### config.mk
export PLATFORM = asap7
export DESIGN_NAME = pixeladdress_to_screencharindex_flat
export DESIGN_NICKNAME = d
export VERILOG_FILES = /design/src/rtl/pixeladdress_to_screencharindex_if.sv /design/src/rtl/pixeladdress_to_screencharindex.sv /design/src/flat_wrapper.sv
export SDC_FILE = /design/constraint.sdc
export NUM_CORES = 1
export LEC_CHECK = 0
export ABC_AREA = 1
export BUFFER_PORTS_ARGS = -buffer_cell BUFx2_ASAP7_75t_R
export CORE_MARGIN = 3
export CORE_UTILIZATION = 40
export CORNER = TC
export DETAILED_ROUTE_END_ITERATION = 8
export SYNTH_ARGS = -nofsm -noshare
export SYNTH_HDL_FRONTEND = slang
export SYNTH_SLANG_ARGS = --single-unit
### constraint.sdc
# times in ps, capacitances in fF
create_clock -name clock -period 530 [get_ports clock]
set_input_delay 79.5 -clock clock [delete_from_list [all_inputs] [get_ports clock]]
set_output_delay 79.5 -clock clock [all_outputs]
set_load 5 [all_outputs]
### src/rtl/pixeladdress_to_screencharindex_if.sv
// Handshake bundle for the pixel-address to text-cell converter.
// Request: in_valid/in_ready/address; response: out_valid/out_ready/results.
interface pixeladdress_to_screencharindex_if;
    logic        in_valid;
    logic        in_ready;
    logic [18:0] address;
    logic        out_valid;
    logic        out_ready;
    logic [31:0] count;
    logic [4:0]  glyph_row;
    logic [4:0]  glyph_col;
    logic        in_text;

    modport master (
        output in_valid,
        output address,
        output out_ready,
        input  in_ready,
        input  out_valid,
        input  count,
        input  glyph_row,
        input  glyph_col,
        input  in_text
    );

    modport slave (
        input  in_valid,
        input  address,
        input  out_ready,
        output in_ready,
        output out_valid,
        output count,
        output glyph_row,
        output glyph_col,
        output in_text
    );
endinterface

### src/rtl/pixeladdress_to_screencharindex.sv
// Linear pixel address -> text-cell index and glyph-local row/column.
// Iterative restoring dividers: 19 cycles for y/x, 10 cycles for cells.
module pixeladdress_to_screencharindex #(
    parameter int SCREEN_WIDTH = 640,
    parameter int CHAR_WIDTH   = 20,
    parameter int CHAR_HEIGHT  = 30,
    parameter int TEXT_TOP     = 240,
    parameter int TEXT_COLS    = 32,
    parameter int TEXT_ROWS    = 8
) (
    input logic clock,
    input logic reset,
    pixeladdress_to_screencharindex_if.slave bus
);

    typedef enum logic [1:0] {
        IDLE,
        DIV_Y,
        DIV_CELL,
        DONE
    } state_t;

    localparam logic [10:0] SW      = 11'(SCREEN_WIDTH);
    localparam logic [5:0]  CH      = 6'(CHAR_HEIGHT);
    localparam logic [5:0]  CW      = 6'(CHAR_WIDTH);
    localparam logic [9:0]  TOP     = 10'(TEXT_TOP);
    localparam logic [9:0]  BOT     = 10'(TEXT_TOP + TEXT_ROWS * CHAR_HEIGHT);
    localparam logic [31:0] OUTSIDE = 32'(TEXT_COLS * TEXT_ROWS);
    localparam logic [4:0]  Y_LAST  = 5'd18;
    localparam logic [4:0]  C_LAST  = 5'd9;

    state_t      state_q, state_d;
    logic [4:0]  cnt_q, cnt_d;
    logic [18:0] div_q, div_d;
    logic [9:0]  rem_y_q, rem_y_d;
    logic [9:0]  quo_y_q, quo_y_d;
    logic [9:0]  ydiv_q, ydiv_d;
    logic [9:0]  xdiv_q, xdiv_d;
    logic [4:0]  rem_r_q, rem_r_d;
    logic [4:0]  rem_c_q, rem_c_d;
    logic [2:0]  row_q, row_d;
    logic [4:0]  col_q, col_d;
    logic        in_text_q, in_text_d;
    logic [31:0] count_q, count_d;
    logic [4:0]  grow_q, grow_d;
    logic [4:0]  gcol_q, gcol_d;

    logic [10:0] trial_y;
    logic        ge_y;
    logic [9:0]  rem_y_n;
    logic [9:0]  quo_y_n;
    logic [5:0]  trial_r;
    logic        ge_r;
    logic [4:0]  rem_r_n;
    logic [2:0]  row_n;
    logic [5:0]  trial_c;
    logic        ge_c;
    logic [4:0]  rem_c_n;
    logic [4:0]  col_n;

    // One restoring step of each divider; upper quotient bits are always zero
    // for in-range operands, so the quotient registers are kept narrow.
    always_comb begin
        trial_y = {rem_y_q, div_q[18]};
        ge_y    = trial_y >= SW;
        rem_y_n = ge_y ? 10'(trial_y - SW) : trial_y[9:0];
        quo_y_n = {quo_y_q[8:0], ge_y};
        trial_r = {rem_r_q, ydiv_q[9]};
        ge_r    = trial_r >= CH;
        rem_r_n = ge_r ? 5'(trial_r - CH) : trial_r[4:0];
        row_n   = {row_q[1:0], ge_r};
        trial_c = {rem_c_q, xdiv_q[9]};
        ge_c    = trial_c >= CW;
        rem_c_n = ge_c ? 5'(trial_c - CW) : trial_c[4:0];
        col_n   = {col_q[3:0], ge_c};
    end

    // Next-state and datapath sequencing for the four-state controller.
    always_comb begin
        state_d   = state_q;
        cnt_d     = cnt_q;
        div_d     = div_q;
        rem_y_d   = rem_y_q;
        quo_y_d   = quo_y_q;
        ydiv_d    = ydiv_q;
        xdiv_d    = xdiv_q;
        rem_r_d   = rem_r_q;
        rem_c_d   = rem_c_q;
        row_d     = row_q;
        col_d     = col_q;
        in_text_d = in_text_q;
        count_d   = count_q;
        grow_d    = grow_q;
        gcol_d    = gcol_q;
        unique case (state_q)
            IDLE: begin
                if (bus.in_valid) begin
                    div_d   = bus.address;
                    rem_y_d = '0;
                    quo_y_d = '0;
                    cnt_d   = '0;
                    state_d = DIV_Y;
                end
            end
            DIV_Y: begin
                div_d   = {div_q[17:0], 1'b0};
                rem_y_d = rem_y_n;
                quo_y_d = quo_y_n;
                cnt_d   = cnt_q + 5'd1;
                if (cnt_q == Y_LAST) begin
                    in_text_d = (quo_y_n >= TOP) && (quo_y_n < BOT);
                    ydiv_d    = quo_y_n - TOP;
                    xdiv_d    = rem_y_n;
                    rem_r_d   = '0;
                    rem_c_d   = '0;
                    row_d     = '0;
                    col_d     = '0;
                    cnt_d     = '0;
                    state_d   = DIV_CELL;
                end
            end
            DIV_CELL: begin
                ydiv_d  = {ydiv_q[8:0], 1'b0};
                xdiv_d  = {xdiv_q[8:0], 1'b0};
                rem_r_d = rem_r_n;
                rem_c_d = rem_c_n;
                row_d   = row_n;
                col_d   = col_n;
                cnt_d   = cnt_q + 5'd1;
                if (cnt_q == C_LAST) begin
                    if (in_text_q) begin
                        count_d = 32'(row_n) * 32'(TEXT_COLS) + 32'(col_n);
                        grow_d  = rem_r_n;
                        gcol_d  = rem_c_n;
                    end else begin
                        count_d = OUTSIDE;
                        grow_d  = '0;
                        gcol_d  = '0;
                    end
                    cnt_d   = '0;
                    state_d = DONE;
                end
            end
            DONE: begin
                if (bus.out_ready) begin
                    state_d = IDLE;
                end
            end
        endcase
    end

    // State and datapath registers; reset aborts any division in flight.
    always_ff @(posedge clock or posedge reset) begin
        if (reset) begin
            state_q   <= IDLE;
            cnt_q     <= '0;
            div_q     <= '0;
            rem_y_q   <= '0;
            quo_y_q   <= '0;
            ydiv_q    <= '0;
            xdiv_q    <= '0;
            rem_r_q   <= '0;
            rem_c_q   <= '0;
            row_q     <= '0;
            col_q     <= '0;
            in_text_q <= 1'b0;
            count_q   <= '0;
            grow_q    <= '0;
            gcol_q    <= '0;
        end else begin
            state_q   <= state_d;
            cnt_q     <= cnt_d;
            div_q     <= div_d;
            rem_y_q   <= rem_y_d;
            quo_y_q   <= quo_y_d;
            ydiv_q    <= ydiv_d;
            xdiv_q    <= xdiv_d;
            rem_r_q   <= rem_r_d;
            rem_c_q   <= rem_c_d;
            row_q     <= row_d;
            col_q     <= col_d;
            in_text_q <= in_text_d;
            count_q   <= count_d;
            grow_q    <= grow_d;
            gcol_q    <= gcol_d;
        end
    end

    assign bus.in_ready  = (state_q == IDLE);
    assign bus.out_valid = (state_q == DONE);
    assign bus.count     = count_q;
    assign bus.glyph_row = grow_q;
    assign bus.glyph_col = gcol_q;
    assign bus.in_text   = in_text_q;

endmodule

### src/flat_wrapper.sv
// flat-port wrapper written by rule: the top's interface ports become plain ports
module pixeladdress_to_screencharindex_flat 
#(
    parameter int SCREEN_WIDTH = 640,
    parameter int CHAR_WIDTH   = 20,
    parameter int CHAR_HEIGHT  = 30,
    parameter int TEXT_TOP     = 240,
    parameter int TEXT_COLS    = 32,
    parameter int TEXT_ROWS    = 8
)
  (clock, reset, bus_in_valid, bus_address, bus_out_ready, bus_in_ready, bus_out_valid, bus_count, bus_glyph_row, bus_glyph_col, bus_in_text);
  pixeladdress_to_screencharindex_if bus_i ();
  input logic clock;
  input logic reset;
  input wire logic [$bits(bus_i.in_valid)-1:0] bus_in_valid;
  input wire logic [$bits(bus_i.address)-1:0] bus_address;
  input wire logic [$bits(bus_i.out_ready)-1:0] bus_out_ready;
  output wire logic [$bits(bus_i.in_ready)-1:0] bus_in_ready;
  output wire logic [$bits(bus_i.out_valid)-1:0] bus_out_valid;
  output wire logic [$bits(bus_i.count)-1:0] bus_count;
  output wire logic [$bits(bus_i.glyph_row)-1:0] bus_glyph_row;
  output wire logic [$bits(bus_i.glyph_col)-1:0] bus_glyph_col;
  output wire logic [$bits(bus_i.in_text)-1:0] bus_in_text;
  assign bus_i.in_valid = bus_in_valid;
  assign bus_i.address = bus_address;
  assign bus_i.out_ready = bus_out_ready;
  assign bus_in_ready = bus_i.in_ready;
  assign bus_out_valid = bus_i.out_valid;
  assign bus_count = bus_i.count;
  assign bus_glyph_row = bus_i.glyph_row;
  assign bus_glyph_col = bus_i.glyph_col;
  assign bus_in_text = bus_i.in_text;
  pixeladdress_to_screencharindex #(.SCREEN_WIDTH(SCREEN_WIDTH), .CHAR_WIDTH(CHAR_WIDTH), .CHAR_HEIGHT(CHAR_HEIGHT), .TEXT_TOP(TEXT_TOP), .TEXT_COLS(TEXT_COLS), .TEXT_ROWS(TEXT_ROWS)) u_core (.clock(clock), .reset(reset), .bus(bus_i));
endmodule
### asap7_excerpts/config.mk
# Excerpt of asap7/config.mk
# The design's config.mk overrides what is set with ?=.
export DONT_USE_CELLS          = *x1p*_ASAP7* *xp*_ASAP7*
export DONT_USE_CELLS          += SDF* ICG*
export IO_PLACER_H             ?= M4
export IO_PLACER_V             ?= M5
export MIN_ROUTING_LAYER       ?= M2
export MIN_CLK_ROUTING_LAYER   ?= M4
export MAX_ROUTING_LAYER       ?= M7
### asap7_excerpts/tech.lef
# Excerpt of asap7/lef/asap7_tech_1x_201209.lef
LAYER M1
  TYPE ROUTING ;
  DIRECTION VERTICAL ;
  PITCH 0.036 ;
  WIDTH 0.018 ;
END M1
LAYER M2
  TYPE ROUTING ;
  DIRECTION HORIZONTAL ;
  WIDTH 0.018 ;
  PITCH 0.045 0.036 ;
END M2
LAYER M3
  TYPE ROUTING ;
  DIRECTION VERTICAL ;
  PITCH 0.036 ;
  WIDTH 0.018 ;
END M3
LAYER M4
  TYPE ROUTING ;
  DIRECTION HORIZONTAL ;
  PITCH 0.048 ;
  WIDTH 0.024 ;
END M4
LAYER M5
  TYPE ROUTING ;
  DIRECTION VERTICAL ;
  PITCH 0.048 ;
  WIDTH 0.024 ;
END M5
LAYER M6
  TYPE ROUTING ;
  DIRECTION HORIZONTAL ;
  PITCH 0.064 ;
  WIDTH 0.032 ;
END M6
LAYER M7
  TYPE ROUTING ;
  DIRECTION VERTICAL ;
  PITCH 0.064 ;
  WIDTH 0.032 ;
  TYPE ROUTING ;
  DIRECTION VERTICAL ;
END M7
# Excerpt of asap7/lef/asap7sc7p5t_28_R_1x_220121a.lef
SITE asap7sc7p5t
  CLASS CORE ;
  SIZE 0.054 BY 0.270 ;
END asap7sc7p5t
### asap7_excerpts/setRC.tcl
# Excerpt of asap7/setRC.tcl
# Resistance in kohm and capacitance in fF, per um of wire. Final timing uses extracted values instead.
set_layer_rc -layer M2 -resistance 4.62311E-02 -capacitance 1.84542E-01
set_layer_rc -layer M3 -resistance 3.63251E-02 -capacitance 1.53955E-01
set_layer_rc -layer M4 -resistance 2.03083E-02 -capacitance 1.89434E-01
set_layer_rc -layer M5 -resistance 1.93005E-02 -capacitance 1.71593E-01
set_layer_rc -layer M6 -resistance 1.18619E-02 -capacitance 1.76146E-01
set_layer_rc -layer M7 -resistance 1.25311E-02 -capacitance 1.47030E-01
set_wire_rc -signal -resistance 3.23151E-02 -capacitance 1.73323E-01
set_wire_rc -clock -resistance 5.13971E-02 -capacitance 1.44549E-01
### asap7_excerpts/cells.lib
/* Parts of the Liberty data used for synthesis and timing (excerpt, values as in the source).
   Cells: for some kinds of gate, the type with the most total area after synthesis (run 1). Some
   cells of the worst setup path after synthesis (run 1) are included. Delay tables are given for
   some arcs of that path, cut to the rows and columns near its slews and loads. Of an arc's
   conditions, only those that set its delay on the path are kept. The other tables are samples, cut
   to their first index points. Units and nominal conditions, the same in each file, are given once.
   Everything else is left out. */
/* asap7/lib/NLDM/asap7sc7p5t_INVBUF_RVT_TT_nldm_220122.lib.gz */
library (asap7sc7p5t_INVBUF_RVT_TT_nldm_211120) {
  delay_model : table_lookup;
  capacitive_load_unit (1,ff);
  leakage_power_unit : "1pW";
  time_unit : "1ps";
  voltage_unit : "1V";
  nom_temperature : 25;
  nom_voltage : 0.7;
  operating_conditions (PVT_0P7V_25C) {
    process : 1;
    temperature : 25;
    voltage : 0.7;
  }
  lu_table_template (delay_template_7x7_x1) {
    variable_1 : input_net_transition;
    variable_2 : total_output_net_capacitance;
  }
  cell (BUFx3_ASAP7_75t_R) {
    area : 0.08748;
    pin (Y) {
      direction : output;
      function : "A";
      max_capacitance : 92.16;
      timing () {
        related_pin : "A";
        timing_sense : positive_unate;
        timing_type : combinational;
        cell_rise (delay_template_7x7_x1) {
          index_1 ("10, 20, 40");
          index_2 ("5.76, 11.52, 23.04");
          values ( \
            "23.7218, 31.6066, 46.9681", \
            "26.961, 34.7612, 50.1283", \
            "32.3295, 40.228, 55.5787" \
          );
        }
      }
    }
    pin (A) {
      direction : input;
      capacitance : 0.62959;
      rise_capacitance : 0.62959;
      fall_capacitance : 0.629566;
    }
  }
  cell (INVx1_ASAP7_75t_R) {
    area : 0.04374;
    pin (Y) {
      direction : output;
      function : "!A";
      max_capacitance : 46.08;
      timing () {
        related_pin : "A";
        timing_sense : negative_unate;
        timing_type : combinational;
        cell_rise (delay_template_7x7_x1) {
          index_1 ("40, 80, 160");
          index_2 ("0.72, 1.44, 2.88, 5.76");
          values ( \
            "15.6899, 20.6986, 28.2361, 39.9619", \
            "21.0838, 28.1233, 38.7407, 54.3196", \
            "28.5652, 38.3047, 53.061, 74.7708" \
          );
        }
      }
    }
    pin (A) {
      direction : input;
      capacitance : 0.619928;
      rise_capacitance : 0.619928;
      fall_capacitance : 0.619647;
    }
  }
}
/* asap7/lib/NLDM/asap7sc7p5t_OA_RVT_TT_nldm_211120.lib.gz */
library (asap7sc7p5t_OA_RVT_TT_nldm_211120) {
  lu_table_template (delay_template_7x7_x1) {
    variable_1 : input_net_transition;
    variable_2 : total_output_net_capacitance;
  }
  power_lut_template (power_template_7x7_x1) {
    variable_1 : input_transition_time;
    variable_2 : total_output_net_capacitance;
  }
  cell (OAI21x1_ASAP7_75t_R) {
    area : 0.11664;
    leakage_power () {
      value : 140.085;
    }
    pin (Y) {
      direction : output;
      function : "(!A1 * !A2) + (!B)";
      max_capacitance : 46.08;
      timing () {
        related_pin : "B";
        timing_sense : negative_unate;
        timing_type : combinational;
        when : "(!A1 * A2)";
        cell_rise (delay_template_7x7_x1) {
          index_1 ("5, 10, 20");
          index_2 ("0.72, 1.44");
          values ( \
            "5.88369, 7.38164", \
            "7.60253, 9.22537", \
            "10.0604, 12.2765" \
          );
        }
      }
      internal_power () {
        related_pin : "B";
        when : "(!A1 * A2)";
        rise_power (power_template_7x7_x1) {
          index_1 ("5, 10");
          index_2 ("0.72, 1.44");
          values ( \
            "0.340016, 0.343668", \
            "0.330112, 0.336726" \
          );
        }
      }
    }
    pin (A1) {
      direction : input;
      capacitance : 1.1124;
      rise_capacitance : 1.1124;
      fall_capacitance : 1.09705;
    }
    pin (A2) {
      direction : input;
      capacitance : 0.952497;
      rise_capacitance : 0.952497;
      fall_capacitance : 0.952422;
    }
    pin (B) {
      direction : input;
      capacitance : 1.25069;
      rise_capacitance : 1.24855;
      fall_capacitance : 1.25069;
    }
  }
}
/* asap7/lib/NLDM/asap7sc7p5t_SEQ_RVT_TT_nldm_220123.lib */
library (asap7sc7p5t_SEQ_RVT_TT_nldm_220123) {
  lu_table_template (delay_template_7x7) {
    variable_1 : input_net_transition;
    variable_2 : total_output_net_capacitance;
  }
  power_lut_template (passive_power_template_7x1) {
    variable_1 : input_transition_time;
  }
  cell (DFFASRHQNx1_ASAP7_75t_R) {
    area : 0.37908;
    leakage_power () {
      value : 288.555;
    }
    pin (QN) {
      direction : output;
      function : "IQN";
      max_capacitance : 46.08;
      timing () {
        related_pin : "CLK";
        timing_sense : non_unate;
        timing_type : rising_edge;
        cell_fall (delay_template_7x7) {
          index_1 ("5, 10, 20");
          index_2 ("2.88, 5.76");
          values ( \
            "67.2161, 80.6453", \
            "68.9454, 82.3745", \
            "72.3062, 85.7377" \
          );
        }
      }
    }
    pin (CLK) {
      direction : input;
      capacitance : 0.462899;
      rise_capacitance : 0.462899;
      fall_capacitance : 0.461096;
      internal_power () {
        when : "(!D * !RESETN * !SETN * !QN)";
        rise_power (passive_power_template_7x1) {
          index_1 ("5, 10, 20");
          values ( \
            "0.267014, 0.264108, 0.259228" \
          );
        }
      }
    }
    pin (D) {
      direction : input;
      capacitance : 0.561679;
      rise_capacitance : 0.561679;
      fall_capacitance : 0.558755;
    }
    pin (RESETN) {
      direction : input;
      capacitance : 0.73979;
      rise_capacitance : 0.73979;
      fall_capacitance : 0.737324;
    }
    pin (SETN) {
      direction : input;
      capacitance : 1.07945;
      rise_capacitance : 1.07724;
      fall_capacitance : 1.07945;
    }
    ff (IQN,IQNN) {
      clear : "!SETN";
      clocked_on : "CLK";
      next_state : "!D";
      preset : "!RESETN";
    }
  }
}
/* asap7/lib/NLDM/asap7sc7p5t_SIMPLE_RVT_TT_nldm_211120.lib.gz */
library (asap7sc7p5t_SIMPLE_RVT_TT_nldm_211120) {
  lu_table_template (delay_template_7x7_x1) {
    variable_1 : input_net_transition;
    variable_2 : total_output_net_capacitance;
  }
  cell (NAND2x1_ASAP7_75t_R) {
    area : 0.08748;
    leakage_power () {
      value : 91.2355;
    }
    pin (Y) {
      direction : output;
      function : "(!A) + (!B)";
      max_capacitance : 46.08;
      timing () {
        related_pin : "B";
        timing_sense : negative_unate;
        timing_type : combinational;
        cell_fall (delay_template_7x7_x1) {
          index_1 ("20, 40, 80");
          index_2 ("0.72, 1.44");
          values ( \
            "10.2158, 13.1088", \
            "12.9037, 16.8992", \
            "15.9811, 21.3879" \
          );
        }
      }
    }
    pin (A) {
      direction : input;
      capacitance : 0.990183;
      rise_capacitance : 0.990183;
      fall_capacitance : 0.953971;
    }
    pin (B) {
      direction : input;
      capacitance : 0.990331;
      rise_capacitance : 0.988843;
      fall_capacitance : 0.990331;
    }
  }
}
# ---- After elaboration in Yosys (flattened, before gate mapping)
# Cells that the tools add are included.
dict set report word_totals {
  register_bits 124
  latch_bits 0
  ramBits 0
  romBits 0
  input_bits 23
  memories 0
}
dict set report classes {
  add_sub_neg 6
  n_mul 0
  n_div 0
  n_lt_le_gt_ge 5
  eq_ne 9
  shift 0
  mux 30
  n_bitwise 0
  n_reduce_logical 11
}
# op n
set op_table {}
lappend op_table {{$pmux W10 S2} 3}
lappend op_table {{$mux W10} 4}
lappend op_table {{$mux W5} 8}
lappend op_table {{$pmux W19 S2} 1}
lappend op_table {{$mux W32} 1}
lappend op_table {{$pmux W5 S2} 2}
lappend op_table {{$mux W19} 1}
lappend op_table {{$pmux W9 S2} 1}
lappend op_table {{$pmux W5 S3} 1}
lappend op_table {{$ge A6 B5 Y1 const B} 2}
lappend op_table {{$ge A11 B10 Y1 const B} 1}
lappend op_table {{$ge A10 B8 Y1 const B} 1}
lappend op_table {{$lt A10 B9 Y1 const B} 1}
lappend op_table {{$mux W2} 5}
lappend op_table {{$reduce_and A2 Y1} 5}
lappend op_table {{$sub A10 B10 Y10 const B} 1}
lappend op_table {{$sub A10 B8 Y10 const B} 1}
lappend op_table {{$sub A5 B5 Y5 const B} 2}
lappend op_table {{$add A8 B5 Y9} 1}
lappend op_table {{$pmux W2 S4} 1}
lappend op_table {{$pmux W4 S2} 1}
lappend op_table {{$add A5 B1 Y5 const B} 1}
lappend op_table {{$eq A5 B4 Y1 const B} 1}
lappend op_table {{$eq A5 B5 Y1 const B} 1}
lappend op_table {{10 further kinds} 14}

# ---- Logic depth before layout (Yosys ltp)
# Gate-level depths: netlist (run 1).
dict set report depth {
  depth_word 4
  mapped_depth 9
}

# ---- Worst setup path after synthesis (run 1)
# OpenSTA, ideal clock, no wires.
dict set report synth_timing {
  kind {register to register}
  startpoint {register u_core.cnt_q[1]}
  endpoint {register u_core.count_q[6], in the netlist u_core.bus.count[6]}
  t_arrival_ps 237.7
  slack_ps 264.0
  stages_incl_launch_ff 8
  synth_period_minus_slack_ps 266.0
  path_cell_list {DFFASRHQNx1 > INVx1 > NOR3x1 > NAND3x1 > BUFx3 > BUFx4f > NAND2x1 > OAI21x1}
}
dict set report synth_between {
  elab_chain_cells 2
}
# item line_no
set synth_lines {}
lappend synth_lines {{start: declaration} pixeladdress_to_screencharindex.sv:33} ;# logic [4:0] cnt_q, cnt_d;
lappend synth_lines {{start signal: assignment} pixeladdress_to_screencharindex.sv:172} ;# cnt_q <= cnt_d;
lappend synth_lines {{$eq A5 B4 Y1} pixeladdress_to_screencharindex.sv:130} ;# if (cnt_q == C_LAST) begin
lappend synth_lines {{$reduce_and A2 Y1 (no source line)} --}
lappend synth_lines {{end signal: assignment} pixeladdress_to_screencharindex.sv:183} ;# count_q <= count_d;
lappend synth_lines {{end: declaration} pixeladdress_to_screencharindex.sv:44} ;# logic [31:0] count_q, count_d;
# Every way passes these cells.
# A chain may end at the register's enable or synchronous reset.

# ---- Worst setup path after layout (run 1)
dict set report layout_timing {
  startpoint {register u_core.state_q[0]}
  endpoint {register u_core.grow_q[4], in the netlist u_core.bus.glyph_row[4]}
}
dict set report layout_between {
  elab_chain_cells 2
}
# item line_no
set layout_lines {}
lappend layout_lines {{start: declaration} pixeladdress_to_screencharindex.sv:32} ;# state_t state_q, state_d;
lappend layout_lines {{start signal: assignment} pixeladdress_to_screencharindex.sv:171} ;# state_q <= state_d;
lappend layout_lines {{$eq A2 B2 Y1} pixeladdress_to_screencharindex.sv:95} ;# unique case (state_q)
lappend layout_lines {{$reduce_and A2 Y1 (no source line)} --}
lappend layout_lines {{end signal: assignment} pixeladdress_to_screencharindex.sv:184} ;# grow_q <= grow_d;
lappend layout_lines {{end: declaration} pixeladdress_to_screencharindex.sv:45} ;# logic [4:0] grow_q, grow_d;
# Every way passes these cells.

# ---- Use of the excerpt's cells after synthesis (run 1)
# cell n area_um2
set synth_cells_by_type {}
lappend synth_cells_by_type {DFFASRHQNx1 101 38.287}
lappend synth_cells_by_type {OAI21x1 43 5.016}
lappend synth_cells_by_type {NAND2x1 49 4.287}
lappend synth_cells_by_type {INVx1 65 2.843}
lappend synth_cells_by_type {BUFx3 7 0.612}
lappend synth_cells_by_type {{other types (31)} 267 29.568}
lappend synth_cells_by_type {total 532 80.613}

# ---- Worst setup path after synthesis (run 1), arc by arc
# OpenSTA, ideal clock, no wires.
dict set report synth_launch {
  kind {register to register}
  launch_clk_at_ps 0.0
}
# cell arc edge_in_out input_transition_ps fanout load_cap_fF arc_delay_ps t_out_ps
set synth_arcs {}
lappend synth_arcs {DFFASRHQNx1 {CLK to QN} {rise to fall} 0.0 4 4.48 73.0 73.0}
lappend synth_arcs {INVx1 {A to Y} {fall to rise} 48.3 2 2.30 27.2 100.1}
lappend synth_arcs {NOR3x1 {A to Y} {rise to fall} 31.9 2 2.26 22.4 122.5}
lappend synth_arcs {NAND3x1 {A to Y} {fall to rise} 31.5 2 2.68 27.2 149.7}
lappend synth_arcs {BUFx3 {A to Y} {rise to rise} 36.5 10 8.05 34.5 184.2}
lappend synth_arcs {BUFx4f {A to Y} {rise to rise} 28.0 10 9.86 31.1 215.4}
lappend synth_arcs {NAND2x1 {B to Y} {rise to fall} 25.8 1 1.25 13.4 228.7}
lappend synth_arcs {OAI21x1 {B to Y} {fall to rise} 17.1 1 0.56 8.9 237.7}
dict set report synth_path_end {
  t_arrival_ps 237.7
  t_required_ps 501.7
  slack_ps 264.0
}

==> impl_metrics.yaml, run 1 <==
outcome:
  outcome: "finished clean"
timing:
  max_freq_mhz: 2560
  finalClockSkew_ps: 4.63
  slew_viol_final: 0
  rsz0062_at_grt: "no"
  final-hold-violation-count: 0
  fin_crit_ps: 390
  timing.final.crit_share: 0.736
  tightest_slew_ps: 197
  finalSetupViolCount: 0
  slew_headroom: 0.385
  finalSetupTns_ps: 0
route:
  drcViolationCount: 0
  vias_per_cell: 6.19
  first_pass_iters: 4
  drtIter0Drc: 126
  vias: 4798
  drtAntennaViolNets: 0
  routed_wl_microns: 1470
  drt-wirelength-per-cell_microns: 1.89
power_and_ir_drop:
  p_sw_frac: 0.480
  power_frac_seq: 0.383
  peakVddDrop_uv: 2530
  clockPowerShare: 0.152
  power.density_mw_per_mm2: 9300
  p_switching_mw: 0.404
  internal_power_mw: 0.438
  p_comb_frac: 0.465
  p_leak_nw: 60.4
worst_setup_path:
  criticalPathCategory: "reg -> reg"
  endpoint_kind: "flip-flop"
  cp_data_arrival_time_ps: 454
  cp-start-kind: "flip-flop"
  worstPathRequired_ps: 593
  worstPathMaxFanout: 20
floorplan:
  die_w_microns: 20.2
  ios: 68
  initial_core_util: 0.414
  fp-row-count: 51
  core_area_sq_um: 195
  die_h_microns: 20.2
  die_area_sq_um: 408
cts:
  clk_latency_ps: 69
  cts_tree: "done"
  clock_sinks: 101
  postCtsSetupBuffers: 0
  cts_buffer_depth: 2
  clk_pin_slew_ps: 33
  ctsResizeCount: 0
  root_buffer: "BUFx4"
  cts_inserted_buffers: 9
  htreeDepth: 3
  cts_hold_buf: 0
synth:
  yosys.area.top_type: "DFFASRHQNx1"
  yosys_warnings: 1
  synth-main-ff-cell: "DFFASRHQNx1"
  ys_types: 36
  syn_area_per_cell_sq_um: 0.152
  synthCells: 532
  synth_common_cells: "DFFASRHQNx1, INVx1, NAND2x1"
  ys_seq_area_frac: 0.475
  yosysTopAreaCellShare: 0.475
  synth.area.top_cells: "DFFASRHQNx1, OAI21x1, NAND2x1"
  async_flop_share: 1.00
  yosys_register_bits: 101
  yosysMostFrequentCell: "DFFASRHQNx1"
  netlist_area_sq_um: 80.6
placement:
  gp_congestion: 0.532
  hpwl_microns: 1080
  place_area_sq_um: 88.1
  port_buffers: 44
final_layout:
  insertedDiodeCount: 0
  seq_area_sq_um: 38.3
  drive_gt1_frac: 0.217
  multi_input_area_sq_um: 33.9
  fin_area_sq_um: 90.6
  nFillCells: 1002
  area.growth.synth_to_final_pct: 12.4
  nNetsFinal: 691
grt:
  grt_first_pass_wirelength_microns: 2350
  grt.total_usage: 0.0442
  gr-total-overflow: 0
  grt_max_degree: 102
  grt_pass1_vias: 4444
run:
  cap_viol_max_count: 0
worst_hold_path:
  hold_path_class: "in -> reg"
cells by family after synthesis:
kind of cell,after synthesis,share of synthesized area
xor gates and xnor gates,12,0.0239
DFF,101,0.475
other,2,0.00109
buffers and inverters,121,0.103
AOI/OAI and AO/OA,145,0.211
and+or+nand+nor,151,0.185
power groups by stage:
stage	Combinational (mW)	Sequential [mW]	Clock [mW]
CTS	0.395	0.323	0.131
finish	0.392	0.322	0.128
detailed placement	0.394	0.329	0
global placement	0.389	0.328	0
global route	0.413	0.327	0.138
floorplan	0.395	0.311	0
cells in the final DEF (no fill, tap or decap), types with 2 or more instances in the layout:
cell and instances:
NAND2x1 49, NAND2x2 11, DFFASRHQNx1 101, AOI21x1 29, TIELOx1 23, OAI21x1 43
CKINVDCx5p33 2, BUFx2 44, TIEHIx1 101, NOR2x2 8, NOR2x1 36, INVx5 2
OR3x1 4, BUFx3 5, OAI22x1 18, AO21x1 30, XOR2x2 6, INVx4 4
OA22x2 5, AND3x1 7, AOI22x1 8, AO32x1 8, AO21x2 2, INVx1 64
BUFx4 9, AND2x2 29, XNOR2x2 6, CKINVDCx6p67 2, INVx3 5, NAND3x1 4
worst max-delay path, cell delays in order (launching register included):
cell and delay [ps]:
DFFASRHQNx1 113, INVx2 45, NOR2x2 49, NAND3x1 35
BUFx3 47, NOR2x2 34, INVx3 35, OAI21x1 15
layout make-up:
class                      instances  share of cell area
clock buffer                       9              0.0101
clock inverter                     7              0.0180
inverter                          74              0.0405
multi-input combinational        308               0.374
sequential                       101               0.423
tap                              102              0.0328
tie                              124              0.0599
timing repair buffer              50              0.0418
routing by layer:
layer | GRT usage | routed length (microns) | share of wire
M3 | 0.0834 | 699 | 0.48
M7 | 0 | 0 | 0
M5 | 0.0127 | 51 | 0.035
M6 | 0 | 0 | 0
M2 | 0.0978 | 583 | 0.40
M4 | 0.0223 | 133 | 0.091
state kept, by name (all words and copies together), names as in the netlist:
| register | cells |
|---|---|
| u_core.row_q | 2 |
| u_core.quo_y_q | 9 |
| u_core.bus.glyph_row | 5 |
| u_core.div_q | 19 |
| u_core.cnt_q | 5 |
| u_core.ydiv_q | 10 |
| u_core.bus.glyph_col | 5 |
| u_core.col_q | 4 |
| u_core.rem_c_q | 5 |
| u_core.rem_r_q | 5 |
| u_core.xdiv_q | 10 |
| u_core.bus.in_text | 1 |
| u_core.bus.count | 9 |
| u_core.state_q | 2 |
| u_core.rem_y_q | 10 |
metrics by stage:
step                utilization  power (mW)  hold slack (ps)  instances  setup WS, ps
floorplan                     -       0.706             54.6        654           182
global placement          0.452       0.717             56.5        759           158
detailed placement        0.452       0.723             56.6        759           147
CTS                       0.465       0.849             25.4        775           140
global route              0.465       0.878             22.1        775           124
finish                    0.465       0.842             28.6        775           140
path summary, 6_finish.rpt:
kind                                        start                       to  slack [ps]  cells after the start
worst min-delay path               bus_address[0]          u_core.div_q[0]          29                      2
min in group asynchronous                   reset        u_core.rem_r_q[2]          49                      3
worst min register to register   u_core.xdiv_q[9]        u_core.rem_c_q[0]          52                      1
worst max-delay path            u_core.state_q[0]  u_core.bus.glyph_row[4]         140                      7
worst max register to register  u_core.state_q[0]  u_core.bus.glyph_row[4]         140                      7
max in group asynchronous                   reset          u_core.cnt_q[2]         425                      3
Note: power is estimated with default switching activity, not from simulation.
==> inputs of run 2 (changes only) <==
- ABC_AREA: 1 -> 0
- clock period: 530 -> 318 ps (I/O delays scaled with it)
==> impl_metrics.yaml, run 2 <==
route:
  vias: 4596
  drtIter0Drc: 159
  drtAntennaViolNets: 0
  routed_wl_microns: 1440
  drt-wirelength-per-cell_microns: 2.08
  first_pass_iters: 4
  vias_per_cell: 6.64
  drcViolationCount: 0
worst_setup_path:
  endpoint_kind: "primary output"
  worstPathRequired_ps: 270
  cp.buffers_inverters: 2
  crit_path_top_delay_cell: "DFFASRHQNx1"
  crit_family: "flip-flops"
  cpPeakStageDelay_ps: 97
  cp_data_arrival_time_ps: 248
  worstPathMaxFanout: 12
  cp-start-kind: "flip-flop"
  criticalPathCategory: "reg -> out"
  worstPathCellList: "INVx1 > BUFx2"
timing:
  finalSetupViolCount: 0
  slew_viol_final: 0
  fin_crit_ps: 296
  timing.final.crit_share: 0.930
  slew_headroom: 0.403
  final-hold-violation-count: 0
  finalSetupTns_ps: 0
  tightest_slew_ps: 191
  finalClockSkew_ps: 4.47
  rsz0062_at_grt: "no"
  max_freq_mhz: 3380
  setup_slack_ps: 22.2
grt:
  grt.total_usage: 0.0452
  grt_max_degree: 55
  grt_pass1_vias: 4188
  gr-total-overflow: 0
  grt_first_pass_wirelength_microns: 2280
final_layout:
  multi_input_area_sq_um: 29.1
  nFillCells: 943
  drive_gt1_frac: 0.263
  mostFrequentLayoutCells: "DFFASRHQNx1, TIEHIx1, BUFx2"
  nNetsFinal: 613
  insertedDiodeCount: 0
  seq_area_sq_um: 38.3
  regMostFlops: "u_core.div_q"
  largest_reg_flops: 19
  area.growth.synth_to_final_pct: 13.6
power_and_ir_drop:
  power.density_mw_per_mm2: 14800
  peakVddDrop_uv: 3970
  clockPowerShare: 0.172
  power_frac_seq: 0.445
  p_comb_frac: 0.383
  p_leak_nw: 55.7
  p_switching_mw: 0.491
  p_sw_frac: 0.394
  internal_power_mw: 0.757
synth:
  synth.area.top_cells: "DFFASRHQNx1, OAI22x1, OAI21x1"
  yosys.area.top_type: "DFFASRHQNx1"
  ys_types: 39
  async_flop_share: 1.00
  yosys_register_bits: 101
  yosysTopAreaCellShare: 0.516
  yosys_warnings: 1
  syn_area_per_cell_sq_um: 0.167
  ys_seq_area_frac: 0.516
  synth_common_cells: "DFFASRHQNx1, OAI22x1, INVx1"
  netlist_area_sq_um: 74.1
  synthCells: 445
  synth-main-ff-cell: "DFFASRHQNx1"
  yosysMostFrequentCell: "DFFASRHQNx1"
cts:
  ctsResizeCount: 0
  root_buffer: "BUFx4"
  clock_sinks: 101
  clk_pin_slew_ps: 29
  cts_tree: "done"
  cts_buffer_depth: 2
  htreeDepth: 3
  clk_latency_ps: 66
  cts_inserted_buffers: 9
placement:
  place_ws_ps: 40.3
  port_buffers: 44
  gp_congestion: 0.513
  hpwl_microns: 1060
floorplan:
  core_area_sq_um: 179
  fp-row-count: 49
  initial_core_util: 0.413
  die_h_microns: 19.6
  die_w_microns: 19.6
  die_area_sq_um: 385
  ios: 68
worst_hold_path:
  hold_path_class: "in -> reg"
run:
  cap_viol_max_count: 0
outcome:
  outcome: "finished clean"
run 2: changes by cell type after synthesis, sizes merged, moves of 13 or more:
cell and delta:
AND2 -20, AO21 -21, INV -33, NAND2 -28, NOR2 -39, OA21 +16
OA211 +21, OAI21 -13, OAI22 +24, OR3 +14
run 2: repair_timing:
item,4_1_cts,5_1_grt
setup endpoints to repair,0,0
setup buffers,0,0
hold buffers,1,0
hold endpoints to repair,27,0
run 2: stage by stage:
| step | std cells | area [sq um] | power, mW | hold slack (ps) | util |
|---|---|---|---|---|---|
| 2_1_floorplan | 567 | 79.5 | 1.00 | 54.3 | - |
| 3_3_place_gp | 676 | 82.4 | 1.04 | 55.9 | 0.460 |
| 3_5_place_dp | 676 | 82.4 | 1.05 | 56.1 | 0.460 |
| 4_1_cts | 692 | 84.3 | 1.26 | 1.58 | 0.470 |
| 5_1_grt | 692 | 84.3 | 1.30 | 0.355 | 0.470 |
| 6_report | 692 | 84.3 | 1.25 | 2.52 | 0.470 |
run 2: power groups by stage:
| stage | clock [mW] | combinational, mW | sequential [mW] |
|---|---|---|---|
| 4_1_cts | 0.220 | 0.481 | 0.556 |
| 6_report | 0.215 | 0.478 | 0.556 |
| 3_3_place_gp | 0 | 0.474 | 0.563 |
| 2_1_floorplan | 0 | 0.453 | 0.550 |
| 5_1_grt | 0.231 | 0.506 | 0.564 |
| 3_5_place_dp | 0 | 0.480 | 0.565 |
run 2: tightest hold or removal path, stage by stage:
cell	delay (ps)
BUFx2	14
AO21x1	18
NAND2x1	7
run 2: logic make-up (layout without fill, tap and decap cells):
family	after synthesis	count (layout)	share of synthesized area
buffers and inverters	91	118	0.0901
other	2	124	0.00118
flip-flops	101	101	0.516
XOR/XNOR	7	7	0.0155
AO/OA/AOI/OAI	160	160	0.267
AND/OR/NAND/NOR	84	84	0.109
run 2: layer usage:
metal	wire length (microns)	up-vias	GRT usage
M7	0	-	0
M6	0	0	0
M5	45	2	0.0140
M4	136	46	0.0203
M3	680	200	0.0833
M2	575	2656	0.104
M1	-	1692	-
run 2: worst paths after layout:
path	startpoint	endpoint	slack, ps	cells past startpoint
min in group asynchronous	reset	u_core.bus.count[7]	16	3
hold reg to reg	u_core.xdiv_q[8]	u_core.xdiv_q[8]	54	1
setup / recovery	u_core.bus.in_text	bus_in_text	22	2
max in group asynchronous	reset	u_core.rem_y_q[7]	202	4
hold / removal	bus_out_ready	u_core.state_q[1]	3	3
setup reg to reg	u_core.cnt_q[0]	u_core.bus.glyph_row[1]	37	5
run 2: layout make-up:
type                            count  area share
Clock buffer                       13      0.0183
Clock inverter                      2     0.00225
Inverter                           41      0.0221
Multi-Input combinational cell    251       0.345
Sequential cell                   101       0.454
Tap cell                           98      0.0339
Tie cell                          124      0.0644
Timing Repair Buffer               62      0.0594
